===== src/rtl/shift_right_pipe_if.sv =====
// Handshake bundle for shift_right_pipe.
// master = upstream producer / downstream consumer side (drives in_*, out_ready).
// slave  = the shifter itself.
// Macro SHIFT_RIGHT_PIPE_STICKY_EN adds the out_sticky signal.
interface shift_right_pipe_if #(
  parameter int LANE_W  = 12,
  parameter int LANES   = 8,
  parameter int SHIFT_W = 3
);
  logic                      in_valid;
  logic                      in_ready;
  logic [LANE_W*LANES-1:0]   in;
  logic [SHIFT_W-1:0]        shift;
  logic [LANE_W-1:0]         fill;
  logic                      out_valid;
  logic                      out_ready;
  logic [LANE_W*LANES-1:0]   out;
  logic                      out_err;
`ifdef SHIFT_RIGHT_PIPE_STICKY_EN
  logic                      out_sticky;
`endif

`ifdef SHIFT_RIGHT_PIPE_STICKY_EN
  modport master (output in_valid, in, shift, fill, out_ready,
                  input  in_ready, out_valid, out, out_err, out_sticky);
  modport slave  (input  in_valid, in, shift, fill, out_ready,
                  output in_ready, out_valid, out, out_err, out_sticky);
`else
  modport master (output in_valid, in, shift, fill, out_ready,
                  input  in_ready, out_valid, out, out_err);
  modport slave  (input  in_valid, in, shift, fill, out_ready,
                  output in_ready, out_valid, out, out_err);
`endif
endinterface


===== src/rtl/shift_right_pipe.sv =====
// Lane-granular right shifter: 8 x 12-bit lanes shifted right by 0..5 lanes,
// vacated top lanes loaded with a fill value. Two registered stages with
// valid/ready on both sides; full throughput, latency 2 cycles.
// Shift amounts above MAX_SHIFT produce an all-fill word flagged by out_err.
// Optional macro SHIFT_RIGHT_PIPE_STICKY_EN adds out_sticky: OR of every
// input bit shifted off the bottom.
module shift_right_pipe #(
  parameter int LANE_W    = 12,
  parameter int LANES     = 8,
  parameter int SHIFT_W   = 3,
  parameter int MAX_SHIFT = 5
) (
  input  logic               clk,
  input  logic               rst_n,
  shift_right_pipe_if.slave  bus
);
  localparam int DATA_W = LANE_W * LANES;
  localparam logic [SHIFT_W-1:0] MAX_SHIFT_V = SHIFT_W'(MAX_SHIFT);

  // Shift the word right by s lanes, pulling fill lanes in from the top.
  function automatic logic [DATA_W-1:0] lane_shift(
    input logic [DATA_W-1:0]  d,
    input logic [SHIFT_W-1:0] s,
    input logic [LANE_W-1:0]  f,
    input logic               ill
  );
    logic [2*DATA_W-1:0] ext;
    ext = {{LANES{f}}, d} >> (LANE_W * int'(s));
    if (ill) return {LANES{f}};
    return ext[DATA_W-1:0];
  endfunction

`ifdef SHIFT_RIGHT_PIPE_STICKY_EN
  // OR of the lanes that fall off the bottom (all lanes on an illegal shift).
  function automatic logic lane_sticky(
    input logic [DATA_W-1:0]  d,
    input logic [SHIFT_W-1:0] s,
    input logic               ill
  );
    logic [DATA_W-1:0] mask;
    mask = ~({DATA_W{1'b1}} << (LANE_W * int'(s)));
    if (ill) return |d;
    return |(d & mask);
  endfunction
`endif

  logic                s1_vld_q;
  logic [DATA_W-1:0]   s1_data_q;
  logic [SHIFT_W-1:0]  s1_shift_q;
  logic [LANE_W-1:0]   s1_fill_q;
  logic                s1_ill_q;
  logic                s1_ill_d;

  logic                s2_vld_q;
  logic [DATA_W-1:0]   s2_data_q;
  logic [DATA_W-1:0]   s2_data_d;
  logic                s2_err_q;
`ifdef SHIFT_RIGHT_PIPE_STICKY_EN
  logic                s2_sticky_q;
  logic                s2_sticky_d;
`endif

  logic                s2_load;
  logic                s1_load;
  logic                in_fire;

  assign s2_load      = !s2_vld_q || bus.out_ready;
  assign s1_load      = !s1_vld_q || s2_load;
  assign in_fire      = bus.in_valid && s1_load;
  assign bus.in_ready = s1_load;

  // Illegal-shift flag is decided on the way into S1.
  always_comb begin
    s1_ill_d = (bus.shift > MAX_SHIFT_V);
  end

  // S1 valid: refills whenever the stage is free or hands its beat onward.
  always_ff @(posedge clk) begin
    if (!rst_n) begin
      s1_vld_q <= 1'b0;
    end else if (s1_load) begin
      s1_vld_q <= bus.in_valid;
    end
  end

  // S1 payload captured on an accepted input beat; no reset needed.
  always_ff @(posedge clk) begin
    if (in_fire) begin
      s1_data_q  <= bus.in;
      s1_shift_q <= bus.shift;
      s1_fill_q  <= bus.fill;
      s1_ill_q   <= s1_ill_d;
    end
  end

  // ---- S1 -> S2 boundary: shift result computed from S1 registers ----
  always_comb begin
    s2_data_d = lane_shift(s1_data_q, s1_shift_q, s1_fill_q, s1_ill_q);
`ifdef SHIFT_RIGHT_PIPE_STICKY_EN
    s2_sticky_d = lane_sticky(s1_data_q, s1_shift_q, s1_ill_q);
`endif
  end

  // S2 output registers; reset so the output word reads zero after reset.
  always_ff @(posedge clk) begin
    if (!rst_n) begin
      s2_vld_q    <= 1'b0;
      s2_data_q   <= '0;
      s2_err_q    <= 1'b0;
`ifdef SHIFT_RIGHT_PIPE_STICKY_EN
      s2_sticky_q <= 1'b0;
`endif
    end else if (s2_load) begin
      s2_vld_q <= s1_vld_q;
      if (s1_vld_q) begin
        s2_data_q   <= s2_data_d;
        s2_err_q    <= s1_ill_q;
`ifdef SHIFT_RIGHT_PIPE_STICKY_EN
        s2_sticky_q <= s2_sticky_d;
`endif
      end
    end
  end

  assign bus.out_valid  = s2_vld_q;
  assign bus.out        = s2_data_q;
  assign bus.out_err    = s2_err_q;
`ifdef SHIFT_RIGHT_PIPE_STICKY_EN
  assign bus.out_sticky = s2_sticky_q;
`endif

endmodule


===== src/flat_wrapper.sv =====
// flat-port wrapper written by rule: the top's interface ports become plain ports
module shift_right_pipe_flat 
#(
  parameter int LANE_W    = 12,
  parameter int LANES     = 8,
  parameter int SHIFT_W   = 3,
  parameter int MAX_SHIFT = 5
)
  (clk, rst_n, bus_in_valid, bus_in, bus_shift, bus_fill, bus_out_ready, bus_in_ready, bus_out_valid, bus_out, bus_out_err);
  shift_right_pipe_if #(.LANE_W(LANE_W), .LANES(LANES), .SHIFT_W(SHIFT_W)) bus_i ();
  input  logic clk;
  input  logic rst_n;
  input wire logic [$bits(bus_i.in_valid)-1:0] bus_in_valid;
  input wire logic [$bits(bus_i.in)-1:0] bus_in;
  input wire logic [$bits(bus_i.shift)-1:0] bus_shift;
  input wire logic [$bits(bus_i.fill)-1:0] bus_fill;
  input wire logic [$bits(bus_i.out_ready)-1:0] bus_out_ready;
  output wire logic [$bits(bus_i.in_ready)-1:0] bus_in_ready;
  output wire logic [$bits(bus_i.out_valid)-1:0] bus_out_valid;
  output wire logic [$bits(bus_i.out)-1:0] bus_out;
  output wire logic [$bits(bus_i.out_err)-1:0] bus_out_err;
  assign bus_i.in_valid = bus_in_valid;
  assign bus_i.in = bus_in;
  assign bus_i.shift = bus_shift;
  assign bus_i.fill = bus_fill;
  assign bus_i.out_ready = bus_out_ready;
  assign bus_in_ready = bus_i.in_ready;
  assign bus_out_valid = bus_i.out_valid;
  assign bus_out = bus_i.out;
  assign bus_out_err = bus_i.out_err;
  shift_right_pipe #(.LANE_W(LANE_W), .LANES(LANES), .SHIFT_W(SHIFT_W), .MAX_SHIFT(MAX_SHIFT)) u_core (.clk(clk), .rst_n(rst_n), .bus(bus_i));
endmodule

===== config.mk =====
export PLATFORM = ihp-sg13g2
export DESIGN_NAME = shift_right_pipe_flat
export DESIGN_NICKNAME = d
export VERILOG_FILES = /design/src/rtl/shift_right_pipe_if.sv /design/src/rtl/shift_right_pipe.sv /design/src/flat_wrapper.sv
export SDC_FILE = /design/constraint.sdc
export NUM_CORES = 1
export LEC_CHECK = 0
export BUFFER_PORTS_ARGS = -buffer_cell sg13g2_buf_2
export CORE_UTILIZATION = 49
export CTS_BUF_LIST = sg13g2_buf_4
export DETAILED_ROUTE_END_ITERATION = 10
export PLACE_DENSITY = 0.7
export SLEW_MARGIN = 30
export SYNTH_ARGS = -nofsm -noshare
export SYNTH_HDL_FRONTEND = slang
export SYNTH_SLANG_ARGS = --single-unit

===== constraint.sdc =====
create_clock -name clk -period 3.1 [get_ports clk]
set_clock_uncertainty 0.05 [all_clocks]
set_input_delay 0.62 -clock clk [delete_from_list [all_inputs] [get_ports clk]]
set_output_delay 0.62 -clock clk [all_outputs]
set_load 0.1 [all_outputs]

==> results by group <==
GRT
  • Largest net degree at the start of global routing: 9
  • Vias in the first global route: between 10000 and 15000
  • Antenna violations before repair: 0
  • Global-route wire length before repair: 105000 um
  • Total grt overflow: 0
  • GRT Resource Usage Total: 13.4%

Floorplan
  • Initial Utilization: between 40% and 50%
  • Core ar.: 0.0521 mm2
  • Total die area: around 0.071 mm2
  • Die W: around 270 um
  • Num rows: 60
  • Die Ht: 266 um
  • Ports: around 210
  • Tap Cells: 0

Placement
  • Final HPWL DP: ~60000 um
  • Post-placement setup slack: a little under 0.9 ns
  • Number of port buffers: ~210
  • Gp weighted congestion: ~0.65
  • Placed cells: approximately 1800

Synth
  • Library cells used by synthesis: 36
  • Largest family of logic cells by synthesized area: multiplexers
  • Most numerous cell in the Yosys netlist: dfrbpq_1
  • Synth warnings: 1
  • Syn Inst Count: ~1500
  • Commonest cells post-synth: 211 x dfrbpq_1, 166 x mux2_1, 159 x o21ai_1
  • XOR/XNOR Fraction of Synth Area: less than 1%
  • Register area share after synthesis: around 40%
  • Post-synth design cell area: 0.0261 mm2
  • Multiplexer area fraction after synthesis: 22.6%
  • Top cells by area, synth: dfrbpq_1 40%, mux2_1 12%, mux4_1 11%, o21ai_1 5.5%, a221oi_1 3.7%
  • Synth Flop Type: dfrbpq_1
  • Simple-Gate Fraction of Synth Area: between 10% and 20%
  • FF+latch count, synth: 211
  • Post-Syn Area per Cell: between 15 and 20 um2
  • Yosys top cell area share: 39.7%
  • Post-synthesis compound-gate area fraction: 13.8%
  • Post-synth top area cell: dfrbpq_1

Critical path
  • Worst path buffer plus inverter count: 4
  • CP Launch Type: flip-flop
  • R2R cell count: 9
  • Setup CP Type: flip-flop to flip-flop
  • Worst endpoint required time: around 3.3 ns
  • Crit path depth: 9
  • Max stage delay cell, worst path: mux4_1
  • Crit-path cells: buf_1, buf_1, buf_1, buf_1, mux4_1, nor2_1, nor3_1, nor4_1, nor4_1
  • Crit end category: flip-flop
  • CP delay by family, top: buffers and inverters
  • Crit-path max FO: 8
  • Max incr delay on CP: between 0.3 and 0.4 ns
  • CP most frequent cell: buf_1
  • Arrival @ worst endpoint: between 2 and 3 ns

Finish
  • Fin cells: 1881
  • Share of cells above drive strength 1: 15.8%
  • Inserted Diodes: 0
  • Area Growth Syn to Fin: 10.7%
  • Nets: around 2000

Hold path
  • WHS Path Cells: 2
  • Min-delay worst type: flip-flop to flip-flop

Route
  • WL/cell: 39.3 um
  • Initial drt markers: ~1300
  • Pre-antenna DRT Iters: 5
  • Vias per inst: about 6.9
  • Vias post-DR: 13100
  • Drt total wl: around 74000 um
  • DRC Markers: 0
  • Antenna Nets Post-Route: 0

Clocking
  • CTS Hold Bufs: 0
  • Post-CTS Setup Repair Bufs: 0
  • H-tree depth: 3
  • Clk pin slew, worst setup/hold paths: ~0.06 ns
  • Clock Tree Root: buf_4
  • Max clock buf depth: 3
  • CTS tree: done
  • Num Clock Sinks: approximately 210
  • Clock Latency Late Sink: 0.41 ns
  • CTS buffer count: 46
  • Resized Gates After CTS: 0

Timing
  • Slew Limit Fails: 0
  • Final setup vio count: 0
  • Highest clock rate: roughly 0.43 GHz
  • Worst setup margin: between 0.7 and 0.8 ns
  • Max-fanout violation count: 0
  • Final hold violation count: 0
  • Setup TNS: 0 ns
  • Final worst path period share: approximately three quarters
  • Tmin final: about 2.3 ns
  • Worst-Margin Slew: between 0.4 and 0.5 ns
  • Max-slew headroom: 80.9%
  • Final Hold Slack: between 0.2 and 0.3 ns
  • RSZ-0062 raised after global routing: false

Power
  • Max VDD drop: ~5 mV
  • P_leak: approximately 1600 nW
  • Pwr/cell area: roughly 270 mW/mm2

Run status
  • Outcome: finished clean

Flow run
  • Max cap viols: 0
## where the power goes
part | total, mW | switching (mW) | internal [mW]
Combinational | 2.23 | 1.42 | 0.807
Sequential | 4.22 | 0.257 | 3.96
Clock | 1.33 | 0.719 | 0.605
## metal layers
layer   wire (um)  track usage [%]  share of wire [%]
Metal2      31100             29.7                 42
Metal3      34000             22.4                 46
Metal4       8120             2.35                 11
Metal5        665           0.0839               0.90
## kinds of logic after synthesis
kind of cell    Yosys count
compound gates          343
xor+xnor                  2
other cells               1
flops                   211
simple gates            371
mux                     243
buf+inv                 283
## state kept, by name, summed over array words and instances (netlist names)
name and cells:
u_core.s1_fill_q 12, u_core.bus.out 96, u_core.s1_ill_q 1, u_core.s1_vld_q 1, u_core.s1_shift_q 3, u_core.bus.out_err 1, u_core.s1_data_q 96, u_core.bus.out_valid 1
## through the flow
| stage | power [mW] | cell area, um2 | util, % |
|---|---|---|---|
| floorplan | 5.91 | 27600 | - |
| global placement | 6.40 | 28000 | 53.7 |
| detailed placement | 6.42 | 28000 | 53.7 |
| CTS | 7.69 | 28800 | 55.3 |
| global route | 8.00 | 28800 | 55.3 |
| finish | 7.77 | 28800 | 55.3 |
## final timing paths
path | startpoint | slack (ns) | to
worst max-delay path | u_core.s1_shift_q[1]$_DFFE_PP_ | 0.78 | u_core.bus.out[7]$_SDFFE_PN0P_
worst min-delay path | u_core.bus.out[18]$_SDFFE_PN0P_ | 0.25 | u_core.bus.out[18]$_SDFFE_PN0P_
worst max register to register | u_core.s1_shift_q[1]$_DFFE_PP_ | 0.78 | u_core.bus.out[7]$_SDFFE_PN0P_
worst min register to register | u_core.bus.out[18]$_SDFFE_PN0P_ | 0.25 | u_core.bus.out[18]$_SDFFE_PN0P_
## worst min-delay path, cell delays in order (launching register included)
cell and delay, ns:
dfrbpq_1 0.19, inv_1 0.03, a21oi_1 0.05
## area by class of cell
cell class                      instances  area [um2]
Clock inverter                         18         118
Inverter                               46         256
Clock buffer                           49         711
Timing Repair Buffer                  387        3200
Tie cell                              211        1530
Sequential cell                       211       10300
Multi-Input combinational cell        959       12700
Fill cell                            2900       23300
## cells in the final DEF, fill, tap and decap left out, types with 3 or more instances in the layout
cell,n
buf_2,216
dfrbpq_1,211
tiehi,211
buf_1,171
mux2_1,166
o21ai_1,159
nor2_1,118
a21oi_1,75
mux4_1,74
a221oi_1,66
nor3_1,51
nand2_1,50
inv_1,50
buf_4,49
nand2b_1,44
nor4_1,27
a22oi_1,25
nand3_1,25
a21o_1,15
inv_2,14
or2_1,14
and2_1,10
nor2b_1,7
nor2_2,6
nand2_2,5
nand4_1,5
a21oi_2,3
nand3b_1,3
mux2_2,3
No activity file was read; power rests on OpenSTA's default activity.
